## src/rtl/cdec8_dbgmon_tx.sv

```systemverilog
// cdec8_dbgmon_tx
// Debug-monitor scanner for the CDEC8 datapath. On a start request it sweeps
// the resource addresses 0..NUM_RES-1 and stores every byte in a snapshot
// buffer. It then streams the snapshot as 8N1 UART bytes:
//   0xA5 header, buf[0]..buf[NUM_RES-1], optional checksum.
//
// Optional feature macro: DBGMON_CHKSUM_EN
//   When defined, a checksum byte follows the data. It is chosen so that all
//   transmitted bytes sum to 0x00 mod 256.
//
// Ports:
//   clock  in   system clock, rising edge
//   reset  in   synchronous active-high reset
//   start  in   snapshot request, honoured only while not busy
//   resad  out  [7:0] resource address to the datapath debug port
//   resdt  in   [7:0] resource data (combinational function of resad)
//   txd    out  UART serial output, idle high
//   busy   out  high from the cycle after an accepted start to the end of the frame
//   done   out  one-cycle pulse after the last stop bit
module cdec8_dbgmon_tx #(
  parameter int CLKS_PER_BIT = 434,
  parameter int NUM_RES      = 16
) (
  input  logic       clock,
  input  logic       reset,
  input  logic       start,
  output logic [7:0] resad,
  input  logic [7:0] resdt,
  output logic       txd,
  output logic       busy,
  output logic       done
);

  localparam int            CW       = (CLKS_PER_BIT > 1) ? $clog2(CLKS_PER_BIT) : 1;
  localparam int            AW       = (NUM_RES > 1) ? $clog2(NUM_RES) : 1;
  localparam logic [CW-1:0] CNT_LAST = CW'(CLKS_PER_BIT - 1);
  localparam logic [7:0]    RES_LAST = 8'(NUM_RES - 1);
  localparam logic [7:0]    NRES8    = 8'(NUM_RES);
  localparam logic [7:0]    HDR_BYTE = 8'hA5;

  typedef enum logic [2:0] {
    IDLE,
    CAPTURE,
    SEND_HDR,
    SEND_DATA,
`ifdef DBGMON_CHKSUM_EN
    SEND_SUM,
`endif
    FIN
  } state_t;

  state_t        state_q;
  logic [7:0]    resad_q;
  logic          txd_q;
  logic          busy_q;
  logic          done_q;
  logic [CW-1:0] clk_cnt_q;   // cycles elapsed within the current bit
  logic [3:0]    bit_cnt_q;   // 0 = start bit, 1..8 = data bits, 9 = stop bit
  logic [7:0]    shift_q;     // remaining data bits of the byte on the wire
  logic [7:0]    idx_q;       // next snapshot entry to load into shift_q
`ifdef DBGMON_CHKSUM_EN
  logic [7:0]    sum_q;       // running 0xA5 + sum(buf) mod 256
`endif

  // Snapshot buffer: written during CAPTURE, read with a registered port.
  // The read address runs one byte ahead of the wire, so rd_data_q is settled
  // long before the current byte's stop bit ends.
  logic [7:0]    snap_mem [NUM_RES];
  logic [7:0]    rd_data_q;
  logic [AW-1:0] wr_addr_d;
  logic [AW-1:0] rd_addr_d;
  logic          bit_end_d;

  assign wr_addr_d = resad_q[AW-1:0];
  assign rd_addr_d = (idx_q < NRES8) ? idx_q[AW-1:0] : '0;
  assign bit_end_d = (clk_cnt_q == CNT_LAST);

  always_ff @(posedge clock) begin
    if (state_q == CAPTURE) begin
      snap_mem[wr_addr_d] <= resdt;
    end
    rd_data_q <= snap_mem[rd_addr_d];
  end

  always_ff @(posedge clock) begin
    if (reset) begin
      state_q   <= IDLE;
      resad_q   <= 8'h00;
      txd_q     <= 1'b1;
      busy_q    <= 1'b0;
      done_q    <= 1'b0;
      clk_cnt_q <= '0;
      bit_cnt_q <= 4'd0;
      shift_q   <= 8'h00;
      idx_q     <= 8'h00;
`ifdef DBGMON_CHKSUM_EN
      sum_q     <= HDR_BYTE;
`endif
    end else begin
      case (state_q)
        IDLE, FIN: begin
          done_q <= 1'b0;
          // A start in the FIN cycle is taken directly, giving back-to-back frames.
          if (start) begin
            state_q <= CAPTURE;
            busy_q  <= 1'b1;
            resad_q <= 8'h00;
`ifdef DBGMON_CHKSUM_EN
            sum_q   <= HDR_BYTE;
`endif
          end else begin
            state_q <= IDLE;
          end
        end

        CAPTURE: begin
`ifdef DBGMON_CHKSUM_EN
          sum_q <= sum_q + resdt;
`endif
          if (resad_q == RES_LAST) begin
            // Header start bit goes out on the very next cycle.
            resad_q   <= 8'h00;
            state_q   <= SEND_HDR;
            txd_q     <= 1'b0;
            shift_q   <= HDR_BYTE;
            bit_cnt_q <= 4'd0;
            clk_cnt_q <= '0;
            idx_q     <= 8'h00;
          end else begin
            resad_q <= resad_q + 8'd1;
          end
        end

        default: begin  // SEND_HDR, SEND_DATA, SEND_SUM
          if (!bit_end_d) begin
            clk_cnt_q <= clk_cnt_q + CW'(1);
          end else begin
            clk_cnt_q <= '0;
            if (bit_cnt_q != 4'd9) begin
              bit_cnt_q <= bit_cnt_q + 4'd1;
              if (bit_cnt_q == 4'd8) begin
                txd_q <= 1'b1;
              end else begin
                txd_q   <= shift_q[0];
                shift_q <= {1'b0, shift_q[7:1]};
              end
            end else begin
              // Stop bit finished: next byte starts immediately (no idle gap).
              bit_cnt_q <= 4'd0;
              txd_q     <= 1'b0;
              if (idx_q != NRES8) begin
                shift_q <= rd_data_q;
                idx_q   <= idx_q + 8'd1;
                state_q <= SEND_DATA;
              end
`ifdef DBGMON_CHKSUM_EN
              else if (state_q == SEND_DATA) begin
                shift_q <= ~sum_q + 8'd1;
                state_q <= SEND_SUM;
              end
`endif
              else begin
                txd_q   <= 1'b1;
                busy_q  <= 1'b0;
                done_q  <= 1'b1;
                state_q <= FIN;
              end
            end
          end
        end
      endcase
    end
  end

  assign resad = resad_q;
  assign txd   = txd_q;
  assign busy  = busy_q;
  assign done  = done_q;

endmodule

```

## config.mk

```make
export PLATFORM = asap7
export DESIGN_NAME = cdec8_dbgmon_tx
export DESIGN_NICKNAME = d
export VERILOG_FILES = /design/src/rtl/cdec8_dbgmon_tx.sv
export SDC_FILE = /design/constraint.sdc
export NUM_CORES = 1
export LEC_CHECK = 0
export BUFFER_PORTS_ARGS = -buffer_cell BUFx2_ASAP7_75t_R
export CAP_MARGIN = 20
export CORE_ASPECT_RATIO = 1.25
export CORE_MARGIN = 1.2
export CORE_UTILIZATION = 55
export CORNER = TC
export CTS_CLUSTER_SIZE = 8
export DETAILED_ROUTE_END_ITERATION = 8
export GPL_TIMING_DRIVEN = 0
export HOLD_SLACK_MARGIN = 5.0
export PLACE_DENSITY = 0.74
export RECOVER_POWER = 50
export SETUP_SLACK_MARGIN = 2.0
export SLEW_MARGIN = 20
export SYNTH_ARGS = -nofsm -noshare
export SYNTH_HDL_FRONTEND = slang
export SYNTH_SLANG_ARGS = --single-unit
export TNS_END_PERCENT = 30
```

## constraint.sdc

```tcl
# times in ps, capacitances in fF
create_clock -name clock -period 550 [get_ports clock]
set_input_delay 55 -clock clock [delete_from_list [all_inputs] [get_ports clock]]
set_output_delay 55 -clock clock [all_outputs]
set_load 5 [all_outputs]
```

==> results of run 1 <==
## cells in the mapped netlist, types with 2 or more instances
cell      count  area (µm²)
OR3x1        41        3.59
AND2x2       56        4.90
OR4x1        11        1.12
AOI21x1      19        2.22
AO221x1      34        4.96
AO21x1      104        9.10
NAND2x1     110        9.62
BUFx6f        3       0.437
BUFx2        51        3.72
OA21x2       95        9.70
AOI211x1      4       0.700
AND3x1       15        1.31
OR5x1         3       0.350
OAI21x1      15        1.75
XOR2x2        2       0.321
OA211x2      22        2.57
NOR2x1       57        4.99
AND5x1        2       0.233
XNOR2x2       2       0.321
BUFx3        14        1.22
INVx1        37        1.62
OR2x2         8       0.700
AO32x1       10        1.17
AND4x1        8       0.816
DFFHQNx1    179        52.2
## tightest hold or removal path: stages
cell    delay, ps
BUFx2          15
BUFx2          18
AO32x1         22
## power by group through the flow
stage | Sequential (W) | Combinational (W) | Clock (W)
2_1_floorplan | 0.000508 | 0.000253 | 0
3_3_place_gp | 0.000510 | 0.000299 | 0
3_5_place_dp | 0.000511 | 0.000300 | 0
4_1_cts | 0.000496 | 0.000302 | 0.000318
5_1_grt | 0.000497 | 0.000315 | 0.000329
6_report | 0.000495 | 0.000303 | 0.000317
## flip-flops by register name (all words and copies together) (netlist names)
register and count:
snap_mem 128, clk_cnt_q 9, idx_q 8, rd_data_q 8, resad 8, shift_q 8
bit_cnt_q 4, state_q 3, busy 1, done 1, txd 1
## cell families (layout without fill, tap and decap cells)
family / after synthesis / count (layout) / share of synthesized area [%]
buffers and inverters: 106 / 168 / 5.85
AO/OA/AOI/OAI: 306 / 306 / 27.1
XOR/XNOR: 5 / 5 / 0.677
flip-flops: 179 / 179 / 43.3
AND/OR/NAND/NOR: 312 / 312 / 23.1
## layout by cell type, fill, tap and decap left out, types with 3 or more instances in the layout
cell      Yosys  routed
BUFx10        0      16
NAND2x1     110     110
AO221x1      34      34
AND2x2       56      56
AO21x1      104     104
AO32x1       10      10
OR3x1        41      41
OA21x2       95      95
NOR2x1       57      57
AND3x1       15      15
AOI21x1      19      19
OR4x1        11      11
AOI211x1      4       4
OA211x2      22      22
BUFx2        51      89
AND4x1        8       8
OR2x2         8       8
OAI21x1      15      15
INVx1        37      38
INVx5         0       4
DFFHQNx1    179     179
OR5x1         3       3
INVx8         0       4
BUFx3        14       9
## stage by stage
step	total power [W]	setup slack, ps
floorplan	0.000761	236
global placement	0.000810	198
detailed placement	0.000811	195
CTS	0.00112	196
global route	0.00114	166
finish	0.00112	174
## layout make-up
cell class	count	area, µm²	area share [%]
Tap cell	120	3.50	2.66
Timing Repair Buffer	30	2.19	1.66
Buffer	68	5.09	3.87
Clock buffer	18	3.48	2.65
Multi-Input combinational cell	623	61.3	46.5
Inverter	38	1.66	1.26
Clock inverter	14	2.25	1.71
Sequential cell	179	52.2	39.6
## path summary, 6_finish.rpt
kind	startpoint	end	slack [ps]	depth (start not counted)
worst max-delay path	state_q[0]$_SDFFE_PP0P_	snap_mem[9][6]$_DFFE_PP_	174	8
worst min-delay path	start	busy$_SDFFE_PP0P_	9	3
worst max register to register	state_q[0]$_SDFFE_PP0P_	snap_mem[9][6]$_DFFE_PP_	174	8
worst min register to register	shift_q[5]$_SDFFE_PP0P_	shift_q[5]$_SDFFE_PP0P_	58	1
## metal layers
metal	track usage, %	up-vias
M7	0	-
M5	2.04	0
M4	1.90	40
M2	23.0	4610
M6	0	0
M1	-	3260
M3	24.2	353
==> run metrics, run 1 <==
Final Util=about three fifths; grt ovf=0; clock root buffer=BUFx4; chip height=around 19 µm; CP delay by family, top=simple AND/OR/NAND/NOR gates; register area share after synthesis=43.3%; Setup-failing EPs final=0; synth unique cells=31; Slew @ Worst Pin=between 90 and 100 ps; share of layout cells above drive strength 1=around a third; Tcrit/Tclk final=68.4%; # port buffers=21; YS warnings=1; DR iter-0 viols=between 200 and 250; Total Routing Usage GR=10.6%; M4 WL=177 µm; n_diodes=0; Max Clock Skew=~8 ps; largest net degree at the start of global routing=19; CP Max Fanout=10; Vias/cell=around 7.6; fillcell total=around 1,100; area of the die=~300 µm²; fin area=132 µm²; Worst Path Arrival=between 400 and 500 ps; type of origin of the critical path=flop; Cell Area, Synth=between 100 and 150 µm²; setup TNS=0 ps; Max-Cap Viols=0; Die X=between 15 and 20 µm; CTS Buf Count=17; cell internal pwr=roughly 0.00076 W; Top FF cell, synth=DFFHQNx1; layout net count=968; CTS resizes=0; Placed Cells=roughly 1,000; pwr/cell area=between 8000 and 9000 nW/µm²; achievable frequency=around 2.7 GHz; first-pass GRT wire length=~4000 µm; Worst-path clk slew=19 ps; DR vias=just over 8,000; CTS tree=done; num ports=22; vias in the first global route=roughly 7,500; gpl congestion=0.586; non-filler instance count after layout=roughly 1,100; power share of the combinational group=between 20% and 30%; setup bufs post-CTS=0; Sw Ratio=a little under a third; worst skew pair latency=about 90 ps; CP endpoint kind=flop; clock share of power=roughly 28%; CTS Buffer Depth=2; WS Path Type=reg2reg; Worst path max stage delay=73 ps; syn nets=between 900 and 1,000; Residual DRC=0; Routed WL per cell=2.35 µm; CP max-delay cell=DFFHQNx1; RSZ-0062 raised after global routing=no; drt pass-1 iters=4; Yosys reg bits=roughly 180; final slew viol count=0; dpl cell area=between 100 and 150 µm²; hold_buf cts=9; critical path cell sequence=INVx1, AND3x1, BUFx2, AND3x1, NAND2x1, BUFx2, NAND2x1, OA21x2; wl on M2=between 900 and 1000 µm; final hold violations=0; Final ANT Viol Nets=0; row count=60; P_leak=~130 nW; Max rail drop VDD=approximately 0.0026 V; highest routed metal layer=M5; Core Region=between 200 and 250 µm²; Detail Placement HPWL=around 1900 µm; Initial Utilization=between 50 and 60%; asr flop ratio synth=0%; min-delay worst type=in2reg; normalized max-slew margin=a little under three quarters; Buf/Inv on CP=3; Syn Area/Cell=about 0.13 µm²; sequential power share=44.4%; Worst EP required=624 ps; outcome=complete, no violations; area grow syn2layout=9.22%; CTS H-tree lvls=4; total wire length=between 2000 and 3000 µm; clk sinks=roughly 180; Synth Instances=slightly above 900; Final min period=roughly 380 ps; Psw=0.000355 W; M3 Wirelength=~1400 µm; Worst Hold Margin=between 8 and 9 ps
Power figures use the tool's default switching activity.
==> inputs of run 2 (changes only) <==
- ABC_AREA: unset -> 1
- clock period: 550 -> 350 ps (I/O delays scaled with it)
==> run metrics, run 2 <==
outcome=complete, no violations; share of layout cells above drive strength 1=25.4% (-7.3 points); Max Clock Skew=7.34 ps (-0.780 ps); Vias/cell=7.12 (-6.1%); first-pass GRT wire length=4380 µm (+10%); Slew @ Worst Pin=103 ps (+11.4 ps); n_diodes=0 (unchanged); gpl congestion=0.571 (-2.5%); CP delay by family, top=simple AND/OR/NAND/NOR gates; Worst path max stage delay=70 ps (-3 ps); DR iter-0 viols=135 (-44%); normalized max-slew margin=67.9% (-3.6 points); Worst EP required=422 ps (-202 ps); Syn Area/Cell=0.128 µm² (-3.7%); register area share after synthesis=37.5% (-5.9 points); synth top area cells=DFFHQNx1, NAND2x1, AOI21x1; WS Path Type=reg2reg; top post-synthesis cells by count=NAND2x1, DFFHQNx1, AOI21x1; Yosys reg bits=179 (unchanged); Hold Crit Depth=4 (+1); Top reg by flops=snap_mem; Levels on crit path=8 (unchanged); min-delay worst type=in2reg; drt pass-1 iters=3 (-1); main combinational cell family by area after synthesis=simple AND/OR/NAND/NOR gates; fillcell total=1,343 (+18%); synth unique cells=31 (unchanged); Residual DRC=0 (unchanged); clock root buffer=BUFx4; area fraction in and, or, nand and nor cells after synthesis=30.3% (+7.2 points); M3 Wirelength=1610 µm (+14%); YS warnings=1 (unchanged); Initial Utilization=56.1% (-0.34 points); total wire length=2850 µm (+11%); non-filler instance count after layout=1,293 (+19%); Final min period=339 ps (-37.6 ps); area of the die=336 µm² (+13%); Max rail drop VDD=0.00385 V (+48%); wl on M2=1030 µm (+10%); Worst path most repeated cell=NAND2x2; setup TNS=0 ps (unchanged); grt ovf=0 (unchanged); CTS tree=done; Buf/Inv on CP=3 (unchanged); layout net count=1,163 (+20%); post-synthesis compound-gate area fraction=25.9% (-1.2 points); achievable frequency=2.95 GHz (+11%); Largest register FFs=128 (unchanged); CP endpoint kind=flop; XOR/XNOR Fraction of Synth Area=0.115% (-0.56 points); Detail Placement HPWL=2030 µm (+9.1%); syn nets=1,101 (+20%); vias in the first global route=8,309 (+11%); Cell Area, Synth=139 µm² (+16%); biggest regs=snap_mem x128, clk_cnt_q x9; CTS Buffer Depth=2 (unchanged); Worst Hold Margin=9.39 ps (+0.722 ps); Core Region=248 µm² (+16%); chip height=20.2 µm (+6.6%); Routed WL per cell=2.20 µm (-6.2%); RSZ-0062 raised after global routing=yes; CP max-delay cell=DFFHQNx1; total power=0.00177 W (+59%); Worst-path clk slew=16 ps (-3 ps); M4 WL=173 µm (-2.3%); Max-Cap Viols=0 (unchanged); most common cell after layout, fill and taps aside=NAND2x1; DR vias=9,205 (+11%); FF-to-FF path depth=8 (unchanged); Final ANT Viol Nets=0 (unchanged); adder-cell area share of the yosys netlist=0% (unchanged); CTS H-tree lvls=4 (unchanged); asr flop ratio synth=0% (unchanged); largest net degree at the start of global routing=17 (-2); num ports=22 (unchanged); top-count cell post-synth=NAND2x1; Die X=16.6 µm (+6.4%); Total Routing Usage GR=10.4% (-0.25 points); pwr/cell area=11,600 nW/µm² (+37%); setup bufs post-CTS=0 (unchanged); type of origin of the critical path=flop; final slew viol count=0 (unchanged); final hold violations=0 (unchanged); Top FF cell, synth=DFFHQNx1; post-synth top area share=37.5% (-5.9 points); critical path cell sequence=NAND3x2, INVx3, BUFx6f, NAND2x2, NOR2x2, NAND2x2, BUFx3, OA21x2; area grow syn2layout=9.16% (about the same); Tcrit/Tclk final=96.8% (+28 points); worst skew pair latency=88 ps (-2 ps); CP Max Fanout=10 (unchanged); Setup-failing EPs final=0 (unchanged); row count=65 (+8.3%); largest area contributor in the netlist=DFFHQNx1; most frequent cells in the layout=NAND2x1, DFFHQNx1, AOI21x1; P_leak=149 nW (+15%); Placed Cells=1,240 (+18%); CTS Buf Count=17 (unchanged); Worst Path Arrival=411 ps (-39 ps); # port buffers=20 (-4.8%); Synth Instances=1,090 (+20%); clk sinks=179 (unchanged)
[run 2: final timing paths]
kind                                              start                   endpoint  slack (ps)
worst max-delay path            state_q[1]$_SDFFE_PP0P_  snap_mem[10][7]$_DFFE_PP_          11
worst min register to register         txd$_SDFFE_PP1P_           txd$_SDFFE_PP1P_          51
worst max register to register  state_q[1]$_SDFFE_PP0P_  snap_mem[10][7]$_DFFE_PP_          11
worst min-delay path                           resdt[2]   snap_mem[9][2]$_DFFE_PP_           9
[run 2: report_power, final]
part / switching, W / internal (W) / leakage (nW)
registers: 0.0000505 / 0.000739 / 39.5
logic: 0.000259 / 0.000173 / 101
clock network: 0.000224 / 0.000325 / 8.46
total: 0.000533 / 0.00124 / 149
[run 2: area by class of cell]
cell class / instances / area, µm² / area share (%)
Tap cell: 130 / 3.79 / 2.49
Clock inverter: 3 / 0.292 / 0.192
Buffer: 63 / 5.41 / 3.56
Multi-Input combinational cell: 777 / 78.7 / 51.7
Clock buffer: 27 / 5.44 / 3.57
Sequential cell: 179 / 52.2 / 34.3
Timing Repair Buffer: 43 / 3.13 / 2.06
Inverter: 71 / 3.22 / 2.12
[run 2: worst min-delay path: cells and delay by family]
kind / cells / cell delay (ps)
AOI/OAI and AO/OA: 1 / 17
buffers and inverters: 2 / 38
and+or+nand+nor: 1 / 18
[run 2: kinds of logic (layout without fill, tap and decap cells)]
family	after synthesis	in the layout
simple gates	443	443
compound gates	333	333
flops	179	179
buf+inv	134	207
xor+xnor	1	1
[run 2: stage by stage]
| step | setup slack [ps] | util (%) | cell area [µm²] |
|---|---|---|---|
| 4_1_cts | 13.4 | 61.2 | 152 |
| 6_report | 11.3 | 61.3 | 152 |
| 5_1_grt | -0.448 | 61.3 | 152 |
| 2_1_floorplan | 48.6 | - | 139 |
| 3_3_place_gp | 15.9 | 58.2 | 145 |
| 3_5_place_dp | 14.7 | 58.2 | 145 |
[run 2: per-layer routing]
metal | track usage (%) | share of wire, %
M2 | 21.7 | 36
M3 | 24.5 | 57
M4 | 1.73 | 6.1
M5 | 1.73 | 1.4
M6 | 0 | 0
M7 | 0 | 0
[run 2: timing repair]
action,in CTS,in global routing
endpoints found under the setup margin,0,6
resized for setup,0,1
endpoints found under the hold margin,53,0
hold buffers,23,0
==> inputs of run 3 (changes only) <==
- CORE_UTILIZATION: 55 -> 35
- CTS_CLUSTER_DIAMETER: unset -> 5
- PLACE_DENSITY: 0.74 -> unset
==> run metrics, run 3 (synthesis results as in run 2) <==
Die X=20.2 µm (+22%); area of the die=500 µm² (+49%); most frequent cells in the layout=NAND2x1, DFFHQNx1, AOI21x1; CTS Buffer Depth=2 (unchanged); min-delay worst type=in2reg; final slew viol count=0 (unchanged); M4 WL=104 µm (-40%); P_leak=154 nW (+3.6%); Routed WL per cell=2.23 µm (+1.3%); chip height=24.7 µm (+22%); CP max-delay cell=DFFHQNx1; Max rail drop VDD=0.00547 V (+42%); type of origin of the critical path=flop; achievable frequency=2.97 GHz (+0.51%); CTS H-tree lvls=4 (unchanged); Total Routing Usage GR=7.29% (-3.1 points); most common cell after layout, fill and taps aside=NAND2x1; normalized max-slew margin=67.5% (-0.48 points); reg2reg end=rd_data_q[5]$_DFF_P_; Vias/cell=6.82 (-4.3%); grt ovf=0 (unchanged); Worst path max stage delay=69 ps (about the same); total wire length=2980 µm (+4.5%); DR iter-0 viols=128 (-5.2%); share of layout cells above drive strength 1=26.1% (+0.70 points); Hold Crit Depth=3 (-1); Detail Placement HPWL=2190 µm (+7.6%); Setup-failing EPs final=0 (unchanged); total power=0.00193 W (+9.3%); Worst path most repeated cell=NAND2x1; Residual DRC=0 (unchanged); Worst Path Arrival=399 ps (-12 ps); gpl congestion=0.523 (-8.4%); layout net count=1,169 (+0.52%); CTS tree=done; Tcrit/Tclk final=96.3% (-0.49 points); Max Clock Skew=7.20 ps (-0.140 ps); Initial Utilization=35.4% (-21 points); highest routed metal layer=M5; num ports=22 (unchanged); Slew @ Worst Pin=104 ps (+1.53 ps); largest net degree at the start of global routing=17 (unchanged); pwr/cell area=12,400 nW/µm² (+6.3%); CTS Buf Count=17 (unchanged); outcome=complete, no violations; Placed Cells=1,274 (+2.7%); clk sinks=179 (unchanged); Final ANT Viol Nets=0 (unchanged); Top reg by flops=snap_mem; RSZ-0062 raised after global routing=yes; Hold Crit Start=resdt[2]; DR vias=9,092 (-1.2%); # port buffers=20 (unchanged); setup TNS=0 ps (unchanged); internal reg-to-reg setup slack=13 ps (+2 ps); critical path cell sequence=NAND2x1, NOR2x1, BUFx6f, NAND2x2, BUFx4f, BUFx3, OAI21x1, NAND2x1, NAND2x1, NAND2x1; worst skew pair latency=81 ps (-7 ps); first-pass GRT wire length=4540 µm (+3.6%); Max-Cap Viols=0 (unchanged); Worst-path clk slew=16 ps (about the same); dpl cell area=146 µm² (+0.69%); endpoint of the worst hold path=snap_mem[12][2]$_DFFE_PP_; biggest regs=snap_mem x128, clk_cnt_q x9; Worst EP required=412 ps (-10 ps); FF-to-FF path depth=10 (+2); clock root buffer=BUFx8; wl on M2=1210 µm (+18%); crit path launch=idx_q[4]$_SDFFE_PP0P_; fin area=156 µm² (+2.8%); Reg2Reg Launch Point=idx_q[4]$_SDFFE_PP0P_; M3 Wirelength=1640 µm (+1.6%); CP Max Fanout=10 (unchanged); WS Path Type=reg2reg; row count=82 (+26%); Largest register FFs=128 (unchanged); area grow syn2layout=12.2%; Core Region=393 µm² (+58%); final hold violations=0 (unchanged); n_diodes=0 (unchanged); vias in the first global route=8,239 (-0.84%); Final min period=337 ps (-1.71 ps); Final Util=39.8% (-22 points); non-filler instance count after layout=1,334 (+3.2%); drt pass-1 iters=4 (+1); CP endpoint kind=flop
-- run 3: cell count changes in the layout (fill, tap and decap cells not counted), moves of 3 or more --
cell          change
BUFx3            +14
BUFx16f          +16
CKINVDCx5p33      +3
BUFx2             -9
BUFx10           -18
-- run 3: final cells by class --
class | count | area [µm²]
Sequential cell | 179 | 52.2
Clock buffer | 25 | 7.01
Inverter | 71 | 3.22
Tap cell | 164 | 4.78
Clock inverter | 6 | 1.21
Buffer | 63 | 5.39
Fill cell | 1939 | 237
Timing Repair Buffer | 49 | 3.79
Multi-Input combinational cell | 777 | 78.8
-- run 3: worst max-delay path, delay by kind of cell, from the launching register on --
family	cells	cell delay, ps
buf+inv	3	101
compound gates	1	18
flops	1	69
simple gates	6	122
-- run 3: stage by stage --
step	hold slack [ps]	setup WS (ps)
floorplan	43.2	48.6
global placement	57.0	6.48
detailed placement	56.3	5.04
CTS	5.36	8.08
global route	5.32	1.18
finish	7.36	13.0
-- run 3: timing repair --
item | in CTS | in global routing
setup buffers | 0 | 15
gates resized for setup | 0 | 4
setup endpoints to repair | 0 | 50
hold buffers | 14 | 0
endpoints found under the hold margin | 49 | 0
-- run 3: per-layer routing --
layer / global-route usage (%) / vias up
M4: 1.40 / 27
M3: 16.4 / 226
M5: 1.18 / 0
M2: 15.9 / 5141
M7: 0 / -
M6: 0 / 0
M1: - / 3698
-- run 3: worst max path at each step --
stage / endpoint / slack (ps) / cells past startpoint
after global routing: rd_data_q[5]$_DFF_P_ / 1 / 10
after floorplan: snap_mem[10][0]$_DFFE_PP_ / 49 / 8
final: rd_data_q[5]$_DFF_P_ / 13 / 10
after detailed placement: snap_mem[6][0]$_DFFE_PP_ / 5 / 8
after CTS: shift_q[5]$_SDFFE_PP0P_ / 8 / 8
after global placement: snap_mem[6][6]$_DFFE_PP_ / 6 / 8
-- run 3: power breakdown --
| part | leakage [nW] | switching, W | internal, W | total, W |
|---|---|---|---|---|
| sequential | 39.6 | 0.0000497 | 0.000742 | 0.000792 |
| clock | 11.7 | 0.000266 | 0.000431 | 0.000698 |
| combinational | 103 | 0.000264 | 0.000181 | 0.000445 |
| total | 154 | 0.000580 | 0.00135 | 0.00193 |
